<file path="src/rtl/pwm_multi.sv">
// pwm_multi: multi-channel PWM generator with one shared period counter.
// Edge- or center-aligned counting, per-channel duty and polarity,
// shadow/active double buffering applied at the period boundary,
// complementary registered outputs.
// Optional feature macro: PWM_DEADTIME_EN adds per-channel dead-time
// insertion (both outputs low for dead_time cycles after each level change).
module pwm_multi #(
    parameter int CHANNELS   = 4,
    parameter int WIDTH      = 8,
    parameter int DEAD_WIDTH = 4
) (
    input  logic                      clk,
    input  logic                      rst,
    input  logic                      enable,
    input  logic                      center,
    input  logic [WIDTH-1:0]          period,
    input  logic [CHANNELS*WIDTH-1:0] duty,
    input  logic [CHANNELS-1:0]       polarity,
    input  logic [DEAD_WIDTH-1:0]     dead_time,
    input  logic                      load,
    output logic [CHANNELS-1:0]       pwm_out,
    output logic [CHANNELS-1:0]       pwm_out_n,
    output logic [WIDTH-1:0]          count_out,
    output logic                      period_tick,
    output logic                      load_pending
);

    typedef struct packed {
        logic [WIDTH-1:0]          period;
        logic [CHANNELS*WIDTH-1:0] duty;
        logic [CHANNELS-1:0]       pol;
        logic                      center;
    } cfg_t;

    cfg_t                in_cfg;
    cfg_t                shadow_q, shadow_d;
    cfg_t                active_q, active_d;
    logic                pending_q, pending_d;
    logic [WIDTH-1:0]    count_q, count_d;
    logic                down_q, down_d;
    logic                boundary;
    logic [CHANNELS-1:0] level;
    logic [CHANNELS-1:0] out_q, out_d;
    logic [CHANNELS-1:0] out_n_q, out_n_d;

    assign in_cfg = '{period: period, duty: duty, pol: polarity, center: center};

    // Shared counter: edge mode wraps P->0, center mode ramps up to P and back
    // down to 1 before returning to 0. Disabled means held at 0 counting up.
    always_comb begin
        count_d = count_q;
        down_d  = down_q;
        if (!enable) begin
            count_d = '0;
            down_d  = 1'b0;
        end else if (!active_q.center) begin
            down_d = 1'b0;
            if (count_q >= active_q.period) begin
                count_d = '0;
            end else begin
                count_d = count_q + 1'b1;
            end
        end else if (!down_q) begin
            if (count_q >= active_q.period) begin
                // P of 0 or 1 has no down ramp: go straight back to 0
                if (count_q <= WIDTH'(1)) begin
                    count_d = '0;
                    down_d  = 1'b0;
                end else begin
                    count_d = count_q - 1'b1;
                    down_d  = 1'b1;
                end
            end else begin
                count_d = count_q + 1'b1;
            end
        end else begin
            if (count_q <= WIDTH'(1)) begin
                count_d = '0;
                down_d  = 1'b0;
            end else begin
                count_d = count_q - 1'b1;
            end
        end
    end

    // A boundary is any edge into count 0; while disabled every edge is one,
    // so a load is applied to the active set immediately.
    assign boundary = (count_d == '0);

    // Shadow/active update: load on a boundary bypasses the shadow stage.
    always_comb begin
        shadow_d  = shadow_q;
        active_d  = active_q;
        pending_d = pending_q;
        if (boundary) begin
            if (load) begin
                active_d  = in_cfg;
                shadow_d  = in_cfg;
                pending_d = 1'b0;
            end else if (pending_q) begin
                active_d  = shadow_q;
                pending_d = 1'b0;
            end
        end else if (load) begin
            shadow_d  = in_cfg;
            pending_d = 1'b1;
        end
    end

    // Per-channel compare against the active duty, then polarity inversion.
    always_comb begin
        level = '0;
        for (int i = 0; i < CHANNELS; i++) begin
            level[i] = (count_q < active_q.duty[i*WIDTH +: WIDTH]) ^ active_q.pol[i];
        end
    end

`ifdef PWM_DEADTIME_EN
    logic [CHANNELS-1:0][DEAD_WIDTH-1:0] dead_q, dead_d;
    logic [CHANNELS-1:0]                 lvl_prev_q, lvl_prev_d;

    // Dead-band down-counter reloads on every level change; both sides stay
    // low until it has run out, so the asserting edge is delayed.
    always_comb begin
        dead_d     = dead_q;
        lvl_prev_d = enable ? level : '0;
        out_d      = '0;
        out_n_d    = '0;
        for (int i = 0; i < CHANNELS; i++) begin
            if (!enable) begin
                dead_d[i] = '0;
            end else if (level[i] != lvl_prev_q[i]) begin
                dead_d[i] = dead_time;
            end else if (dead_q[i] != '0) begin
                dead_d[i] = dead_q[i] - 1'b1;
            end
            out_d[i]   = enable && (dead_d[i] == '0) && level[i];
            out_n_d[i] = enable && (dead_d[i] == '0) && !level[i];
        end
    end
`else
    logic unused_dead_time;
    assign unused_dead_time = ^dead_time;

    // Plain complementary outputs, forced low while disabled.
    always_comb begin
        out_d   = enable ? level  : '0;
        out_n_d = enable ? ~level : '0;
    end
`endif

    // State registers with synchronous reset.
    always_ff @(posedge clk) begin
        if (rst) begin
            count_q   <= '0;
            down_q    <= 1'b0;
            shadow_q  <= '0;
            active_q  <= '0;
            pending_q <= 1'b0;
            out_q     <= '0;
            out_n_q   <= '0;
`ifdef PWM_DEADTIME_EN
            dead_q     <= '0;
            lvl_prev_q <= '0;
`endif
        end else begin
            count_q   <= count_d;
            down_q    <= down_d;
            shadow_q  <= shadow_d;
            active_q  <= active_d;
            pending_q <= pending_d;
            out_q     <= out_d;
            out_n_q   <= out_n_d;
`ifdef PWM_DEADTIME_EN
            dead_q     <= dead_d;
            lvl_prev_q <= lvl_prev_d;
`endif
        end
    end

    assign pwm_out      = out_q;
    assign pwm_out_n    = out_n_q;
    assign count_out    = count_q;
    assign load_pending = pending_q;
    assign period_tick  = enable && (count_q == '0);

endmodule

</file>
<file path="config.mk">
export PLATFORM = asap7
export DESIGN_NAME = pwm_multi
export DESIGN_NICKNAME = d
export VERILOG_FILES = /design/src/rtl/pwm_multi.sv
export SDC_FILE = /design/constraint.sdc
export NUM_CORES = 1
export LEC_CHECK = 0
export ABC_AREA = 0
export BUFFER_PORTS_ARGS = -buffer_cell BUFx4_ASAP7_75t_R
export CORE_MARGIN = 1
export CORE_UTILIZATION = 53
export CORNER = BC
export CTS_CLUSTER_DIAMETER = 5
export DETAILED_ROUTE_END_ITERATION = 10
export GPL_ROUTABILITY_DRIVEN = 0
export PLACE_DENSITY = 0.79
export REMOVE_ABC_BUFFERS = 1
export SYNTH_ARGS = -nofsm -noshare
export SYNTH_HDL_FRONTEND = slang
export SYNTH_SLANG_ARGS = --single-unit
</file>
<file path="constraint.sdc">
# times in ps, capacitances in fF
create_clock -name clk -period 325 [get_ports clk]
set_clock_uncertainty 15 [all_clocks]
set_input_delay 65 -clock clk [delete_from_list [all_inputs] [get_ports clk]]
set_output_delay 65 -clock clk [all_outputs]
set_load 2 [all_outputs]
</file>
==> results of run 1 <==
final cells by class:
class,instances,area share
repair buffers,129,0.155
multi-input cells,324,0.428
clock inverters,5,0.00852
clock buffers,11,0.0175
flip-flops and latches,108,0.347
well taps,88,0.0283
inverters,27,0.0156
worst paths after layout:
kind	startpoint	end	cells after the start
max	count_out[6]	active_q[23]	14
min	duty[1]	shadow_q[6]	2
max reg2reg	count_out[6]	active_q[23]	14
min reg2reg	active_q[1]	active_q[1]	2
cell usage in the layout (no fill, tap or decap), types with 2 or more instances in the layout:
cell,n
NAND2x1,59
NOR3x1,29
AO32x1,2
MAJx2,30
AOI21x1,2
OR4x1,2
INVx4,4
DFFHQNx1,106
BUFx12f,3
INVx2,4
OAI21x1,2
AOI221x1,2
DFFHQNx2,2
BUFx3,49
AOI211x1,2
BUFx6f,8
BUFx24,2
OA21x2,5
BUFx4,75
NOR2x1,12
AO21x2,42
XOR2x2,5
NOR3x2,14
BUFx16f,2
AND3x1,7
AO221x1,4
OR3x1,13
AO21x1,4
AO211x2,2
OR2x2,10
AND2x2,14
INVx6,2
INVx1,19
OA211x2,53
power groups by stage:
| stage | Combinational, mW | Clock [mW] | Sequential [mW] |
|---|---|---|---|
| 3_5_place_dp | 0.642 | 0 | 0.688 |
| 5_1_grt | 0.790 | 0.348 | 0.676 |
| 6_report | 0.768 | 0.331 | 0.671 |
| 4_1_cts | 0.660 | 0.334 | 0.667 |
| 3_3_place_gp | 0.634 | 0 | 0.686 |
| 2_1_floorplan | 0.480 | 0 | 0.688 |
stage by stage:
step,power (mW),worst slack (ps),util
finish,1.77,-32.5,0.640
global route,1.81,-31.7,0.640
CTS,1.66,-17.6,0.614
detailed placement,1.33,-22.2,0.594
global placement,1.32,-20.9,0.594
floorplan,1.17,-353,-
cell families (layout without fill, tap and decap cells):
| kind of cell | after synthesis | in the layout | synth area share |
|---|---|---|---|
| simple gates | 164 | 164 | 0.230 |
| compound gates | 124 | 124 | 0.188 |
| flops | 108 | 108 | 0.412 |
| buf+inv | 103 | 172 | 0.106 |
| fa+ha+maj | 30 | 30 | 0.0515 |
| xor+xnor | 6 | 6 | 0.0126 |
timing repair:
action / in CTS / in global routing
pin swaps: 1 / 20
resized for setup: 5 / 23
setup endpoints to repair: 45 / 45
cloned: 0 / 3
setup buffers: 3 / 9
flip-flops by register name (all words and copies together), names as in the netlist:
register / flops
load_pending: 1
shadow_q: 45
pwm_out: 4
count_out: 8
pwm_out_n: 4
active_q: 45
down_q: 1
layer usage:
metal | share of wire | up-vias | wire length [µm]
M6 | 0 | 0 | 0
M3 | 0.49 | 229 | 641
M2 | 0.39 | 2596 | 512
M7 | 0 | - | 0
M4 | 0.086 | 45 | 112
M1 | - | 1925 | -
M5 | 0.031 | 0 | 40
==> impl_metrics.csv, run 1 <==
group,metric,value,unit
status,status,"finished with violations",
status,violations,"setup timing",
grt,grt_max_degree,91,
timing,worst_pin_slew,246,ps
place,io_buffers,66,
setup_path,startpoint_type,"register",
setup_path,crit_family,"compound AO/OA/AOI/OAI gates",
floorplanning,fp.dieW,14.0,µm
logic_synthesis,synth_top_flop_cell,"DFFHQNx1",
grt,grt_pass1_wl,2.03,mm
grt,grtUsagem2,0.174,
clock_tree,cts_made_buffers,9,
setup_path,slowest_delay,53,ps
power,p_clk_frac,0.187,
logic_synthesis,ys_ff_latch,108,
clock_tree,cts_buffer_depth,2,
logic_synthesis,syn_area_per_cell,0.143,µm²
timing,rsz0062_at_grt,"yes",
power,p_sw,0.581,mW
logic_synthesis,synth_area_leaders,"DFFHQNx1 41%, NOR3x1 9.0%, OA211x2 8.1%",
setup_path,crit_type,"register to register",
setup_path,worstPathCellList,"INVx4 > OA211x2 > AO21x1 > OR3x1 > AO21x2 > BUFx6f > AO32x1 > OA21x2 > NOR3x1 > AO32x2 > BUFx6f > BUFx12f > NOR3x1 > AO21x2",
timing,fin_crit_sh,1.10,
hold_path,hp-class,"primary input to register",
timing,fin_tns_setup,-983,ps
grt,grt_overflow,0,
timing,hold_violations,0,
place,dp_cells,663,
logic_synthesis,yosysTopAreaCell,"DFFHQNx1",
clock_tree,root_buffer,"BUFx4",
power,comb_power_share,0.434,
grt,busiest_layer,"M2",
logic_synthesis,syn_area,76.5,µm²
final_layout,regArea,31.5,µm²
routing,first_iter_violations,123,
routing,wl_per_cell,1.89,µm
logic_synthesis,async_flop_share,0,
logic_synthesis,yosys_warnings,1,
timing,postLayoutSetupSlackWorst,-32.5,ps
floorplanning,row_count,44,
timing,fmax,2800,MHz
final_layout,area_delta_synth_final,18.6,%
routing,wirelength,1.31,mm
final_layout,final_area,90.7,µm²
power,powerDensity,19500,nW/µm²
flow_run,cap_violations,0,
floorplanning,initial_core_util,0.539,
setup_path,cp_max_fo,26,
timing,whs,22.9,ps
power,sw_frac_of_total,0.328,
final_layout,n_antenna_cell,0,
setup_path,path_buf_inv,4,
timing,relSlewSlack,0.231,
grt,use_m3,0.160,
power,leakage,59.9,nW
grt,grt_pass1_vias,4445,
logic_synthesis,seq_area_frac_synth,0.412,
final_layout,multiInputGateArea,38.8,µm²
final_layout,drive_above_1_share,0.555,
grt,grtUsagem4,0.0283,
power,p_seq_frac,0.379,
timing,finalSetupViolCount,44,
routing,vias,4795,
power,p_int,1.19,mW
routing,ant_nets,0,
final_layout,nFillCells,637,
setup_path,arrival,395,ps
logic_synthesis,synth_top_area_share,0.412,
setup_path,cp-end-kind,"register",
setup_path,crit_slowest_cell,"DFFHQNx2",
clock_tree,cts-hold-fix-buffers,0,
setup_path,required,362,ps
clock_tree,clock_latency,51,ps
clock_tree,cts_sinks,108,
routing,firstDrtPassIters,4,
logic_synthesis,syn_inst,535,
clock_tree,path_clk_slew,24,ps
floorplanning,io-pin-count,71,
clock_tree,cts_tree,"built",
floorplanning,core,142,µm²
power,peakVddDrop,0.00615,V
routing,viasPerCell,6.93,
floorplanning,die-height,14.0,µm
setup_path,rrSetupSlack,-33,ps
timing,slew_violations,0,
final_layout,fin_cells,692,
grt,grt_usage,0.0802,
logic_synthesis,yosysMostFrequentCell,"DFFHQNx1",
logic_synthesis,synth_cell_types,37,
logic_synthesis,synth_common_cells,"108 x DFFHQNx1, 64 x BUFx2, 60 x NAND2x1",
place,hpwl,927,µm
floorplanning,dieArea,196,µm²
routing,drc_errors,0,
place,place_area,84.2,µm²
final_layout,finalNetCount,652,
timing,period_needed,358,ps
clock_tree,cts.htree.levels,3,
Note: power is estimated with default switching activity, not from simulation.
==> inputs of run 2 (changes only) <==
==> constraint.sdc (replaced) <==
# times in ps, capacitances in fF
create_clock -name clk -period 325 [get_ports clk]
set_clock_uncertainty 15 [all_clocks]
set_input_delay 32.5 -clock clk [delete_from_list [all_inputs] [get_ports clk]]
set_output_delay 32.5 -clock clk [all_outputs]
set_load 2 [all_outputs]
==> impl_metrics.csv, run 2 (synthesis gave the netlist of run 1 again) <==
group,metric,value,unit
floorplanning,die-height,14.0,µm
timing,relSlewSlack,0.549,
setup_path,crit_type,"register to register",
hold_path,min_to,"shadow_q[20]",
setup_path,required,353,ps
clock_tree,root_buffer,"BUFx4",
power,leakage,61.4,nW
setup_path,crit_family,"compound AO/OA/AOI/OAI gates",
timing,fin_tns_setup,-809,ps
final_layout,area_delta_synth_final,21.6,%
routing,wirelength,1.36,mm
timing,whs,2.54,ps
timing,fmax,2880,MHz
place,io_buffers,66,
place,place_ws,-22.8,ps
timing,postLayoutSetupSlackWorst,-21.7,ps
final_layout,n_antenna_cell,0,
grt,grt_overflow,0,
routing,firstDrtPassIters,3,
setup_path,startpoint,"count_out[7]",
floorplanning,fp.dieW,14.0,µm
setup_path,crit_slowest_cell,"DFFHQNx1",
timing,period_needed,347,ps
floorplanning,dieArea,196,µm²
setup_path,rrSetupSlack,-22,ps
grt,grt_max_degree,91,
clock_tree,path_clk_slew,22,ps
floorplanning,io-pin-count,71,
timing,fin_crit_sh,1.07,
setup_path,slowest_delay,50,ps
setup_path,cp-end-kind,"register",
power,peakVddDrop,0.00444,V
routing,viasPerCell,6.79,
timing,rsz0062_at_grt,"yes",
timing,hold_violations,0,
setup_path,startpoint_type,"register",
power,powerDensity,18900,nW/µm²
setup_path,cp_num_cells,13,
grt,grt_pass1_vias,4816,
final_layout,final_cell_mix,"107 x DFFHQNx1, 77 x BUFx4, 60 x NAND2x1, 60 x BUFx2, 53 x OA211x2",
final_layout,finalNetCount,714,
timing,slew_violations,0,
setup_path,r2r_end,"active_q[2]",
clock_tree,cts_sinks,108,
grt,grt_pass1_wl,2.15,mm
routing,drc_errors,0,
setup_path,arrival,375,ps
floorplanning,core,142,µm²
final_layout,fin_cells,754,
hold_path,hold-path-cell-count,3,
clock_tree,cts.htree.levels,3,
floorplanning,initial_core_util,0.539,
routing,first_iter_violations,90,
clock_tree,cts_tree,"built",
status,violations,"setup timing",
hold_path,hp-start,"duty[15]",
timing,finalSetupViolCount,45,
setup_path,path_buf_inv,3,
floorplanning,row_count,44,
hold_path,hp-class,"primary input to register",
clock_tree,clock_latency,51,ps
place,dp_cells,665,
clock_tree,cts_made_buffers,9,
final_layout,drive_above_1_share,0.574,
setup_path,reg2reg_from,"count_out[7]",
grt,grt_usage,0.0843,
timing,worst_pin_slew,144,ps
setup_path,cp_max_fo,10,
status,status,"finished with violations",
place,hpwl,932,µm
setup_path,worstPathCellList,"INVx2 > OA22x2 > OA211x2 > AOI211x1 > OAI21x1 > OR3x1 > OA211x2 > OA211x2 > AO32x2 > BUFx6f > BUFx12f > OR3x1 > NAND2x1",
setup_path,crit_top_cell,"OA211x2",
flow_run,cap_violations,0,
routing,wl_per_cell,1.81,µm
setup_path,rr_worst_depth,13,
final_layout,mostFrequentLayoutCell,"DFFHQNx1",
routing,vias,5120,
clock_tree,cts_buffer_depth,2,
routing,ant_nets,0,
-- run 2: cell count changes in the layout (fill, tap and decap cells not counted), moves of 2 or more --
| cell | delta |
|---|---|
| BUFx2 | +60 |
| NOR3x1 | +13 |
| NOR3x2 | -13 |
| BUFx4f | +4 |
| BUFx12f | +2 |
| BUFx16f | -2 |
| BUFx4 | +2 |
-- run 2: where the power goes --
part	internal [mW]	total [mW]	switching, mW
sequential	0.611	0.667	0.0561
combinational	0.428	0.749	0.320
clock	0.169	0.340	0.171
-- run 2: per-stage QoR --
| step | power, mW | utilization | cell area [µm²] |
|---|---|---|---|
| 2_1_floorplan | 1.17 | - | 69.8 |
| 3_3_place_gp | 1.32 | 0.593 | 84.0 |
| 3_5_place_dp | 1.32 | 0.593 | 84.0 |
| 4_1_cts | 1.71 | 0.641 | 90.8 |
| 5_1_grt | 1.80 | 0.656 | 93.0 |
| 6_report | 1.76 | 0.656 | 93.0 |
-- run 2: final cells by class --
class                      instances  area [µm²]
inverter                          27        1.41
multi-input combinational        325        37.2
clock inverter                     2       0.219
timing repair buffer             190        18.1
sequential                       108        31.5
clock buffer                      14        2.06
tap                               88        2.57
fill                             638        48.8
-- run 2: how the worst max path moves through the flow --
stage,to
4_1_cts,active_q[32]
3_3_place_gp,active_q[40]
2_1_floorplan,active_q[10]
3_5_place_dp,active_q[34]
5_1_grt,active_q[1]
6_report,active_q[2]
-- run 2: tightest hold or removal path: cells and delay by family --
| family | cells | cell delay (ps) |
|---|---|---|
| buffers and inverters | 2 | 27 |
| AO/OA/AOI/OAI | 1 | 22 |
-- run 2: timing repair --
action | CTS | global route
endpoints found under the setup margin | 45 | 45
pin swaps | 1 | 4
hold buffers | 46 | 13
setup buffers | 4 | 4
gates resized for setup | 7 | 7
hold endpoints to repair | 46 | 13
gates cloned | 2 | 4
-- run 2: per-layer routing --
layer  routed length, µm  GRT usage
M7                     0          0
M6                     0          0
M5                    49     0.0289
M4                   131     0.0333
M3                   675      0.172
M2                   504      0.176
==> inputs of run 3 (changes only) <==
Settings changed: HOLD_SLACK_MARGIN set to 15.0.
==> impl_metrics.csv, run 3 (synthesis gave the netlist of run 1 again) <==
group,metric,value,unit
floorplanning,fp.dieW,14.0,µm
grt,grt_usage,0.0913,
routing,wl_per_cell,1.77,µm
setup_path,cp_max_fo,17,
final_layout,final_cell_mix,"139 x BUFx2, 107 x DFFHQNx1, 76 x BUFx4",
timing,finalSetupViolCount,45,
setup_path,required,354,ps
place,hpwl,932,µm
setup_path,path_buf_inv,3,
floorplanning,initial_core_util,0.539,
final_layout,n_antenna_cell,0,
clock_tree,path_clk_slew,23,ps
power,peakVddDrop,0.00473,V
power,leakage,65.3,nW
setup_path,slowest_delay,50,ps
timing,postLayoutSetupSlackWorst,-25.2,ps
timing,fin_crit_sh,1.08,
routing,firstDrtPassIters,4,
status,violations,"setup timing",
floorplanning,die-height,14.0,µm
timing,relSlewSlack,0.566,
floorplanning,io-pin-count,71,
setup_path,worstPathCellList,"INVx2 > OA22x2 > OA211x2 > AOI211x1 > OAI21x1 > OR3x1 > OA211x2 > OA211x2 > AO32x2 > BUFx12f > BUFx12f > NOR3x1 > AO21x2",
setup_path,crit_type,"register to register",
timing,period_needed,350,ps
timing,hold_violations,0,
hold_path,hp-start,"rst",
clock_tree,clock_latency,51,ps
setup_path,reg2reg_from,"count_out[7]",
final_layout,area_delta_synth_final,29.6,%
routing,first_iter_violations,112,
grt,grt_pass1_vias,5287,
place,io_buffers,66,
clock_tree,cts_made_buffers,9,
final_layout,finalNetCount,795,
flow_run,cap_violations,0,
setup_path,cp-end-kind,"register",
power,powerDensity,18200,nW/µm²
final_layout,final_core_util,0.699,
grt,grt_pass1_wl,2.34,mm
routing,drc_errors,0,
routing,viasPerCell,6.63,
timing,slew_violations,0,
timing,whs,9.31,ps
setup_path,startpoint,"count_out[7]",
setup_path,arrival,379,ps
grt,grt_max_degree,91,
timing,worst_pin_slew,139,ps
timing,fmax,2860,MHz
setup_path,crit_slowest_cell,"DFFHQNx1",
clock_tree,cts_sinks,108,
clock_tree,root_buffer,"BUFx4",
clock_tree,cts_tree,"built",
floorplanning,dieArea,196,µm²
routing,ant_nets,0,
grt,grt_overflow,0,
status,status,"finished with violations",
final_layout,drive_above_1_share,0.620,
setup_path,crit_family,"compound AO/OA/AOI/OAI gates",
floorplanning,row_count,44,
routing,wirelength,1.48,mm
timing,rsz0062_at_grt,"yes",
routing,vias,5533,
setup_path,crit_top_cell,"OA211x2",
clock_tree,cts.htree.levels,3,
final_layout,mostFrequentLayoutCell,"BUFx2",
hold_path,hp-class,"primary input to register",
setup_path,startpoint_type,"register",
floorplanning,core,142,µm²
clock_tree,cts_buffer_depth,2,
[run 3: cell types whose count changed in the layout (fill, tap and decap cells not counted), sizes merged]
| cell | delta |
|---|---|
| BUF | +81 |
[run 3: path summary, 6_finish.rpt]
| path | end | slack, ps | cells after the start |
|---|---|---|---|
| max | active_q[15] | -25 | 13 |
| max reg2reg | active_q[15] | -25 | 13 |
| min | active_q[31] | 9 | 3 |
| min reg2reg | active_q[2] | 30 | 2 |
[run 3: stage by stage]
stage	cells	power [mW]	worst slack (ps)	cell area (µm²)	TNS, ps
floorplan	459	1.17	-320	69.8	-14236
global placement	665	1.32	-19.1	84.0	-639
detailed placement	665	1.32	-22.8	84.0	-799
CTS	823	1.74	-16.7	97.4	-604
global route	835	1.84	-26.6	99.1	-1046
finish	835	1.80	-25.2	99.1	-903
[run 3: repair_timing]
action                     4_1_cts  5_1_grt
resized for setup                7       11
setup endpoints to repair       45       45
pin swaps                        1        8
hold endpoints to repair       107       16
gates cloned                     2        5
hold buffers                   136        3
setup buffers                    4        4
[run 3: routing by layer]
metal,share of wire,routed length [µm],track usage,vias to the layer above
M7,0,0,0,-
M3,0.52,768,0.196,284
M4,0.092,136,0.0323,50
M6,0,0,0,0
M2,0.35,526,0.185,2974
M1,-,-,-,2225
M5,0.034,51,0.0291,0
[run 3: report_power, final]
| group | switching [mW] | internal [mW] |
|---|---|---|
| Sequential | 0.0565 | 0.611 |
| Combinational | 0.334 | 0.456 |
| Clock | 0.173 | 0.169 |
[run 3: final cells by class]
cell class,instances,area (µm²)
inverters,27,1.41
flip-flops and latches,108,31.5
well taps,88,2.57
repair buffers,271,24.2
multi-input cells,325,37.2
clock inverters,2,0.219
fillers,600,42.6
clock buffers,14,2.06
[run 3: worst register-to-register path, stage by stage, from the launching register on]
cell and delay (ps):
DFFHQNx1 50, INVx2 10, OA22x2 18, OA211x2 29, AOI211x1 22, OAI21x1 23, OR3x1 25, OA211x2 26
OA211x2 24, AO32x2 32, BUFx12f 19, BUFx12f 22, NOR3x1 15, AO21x2 16
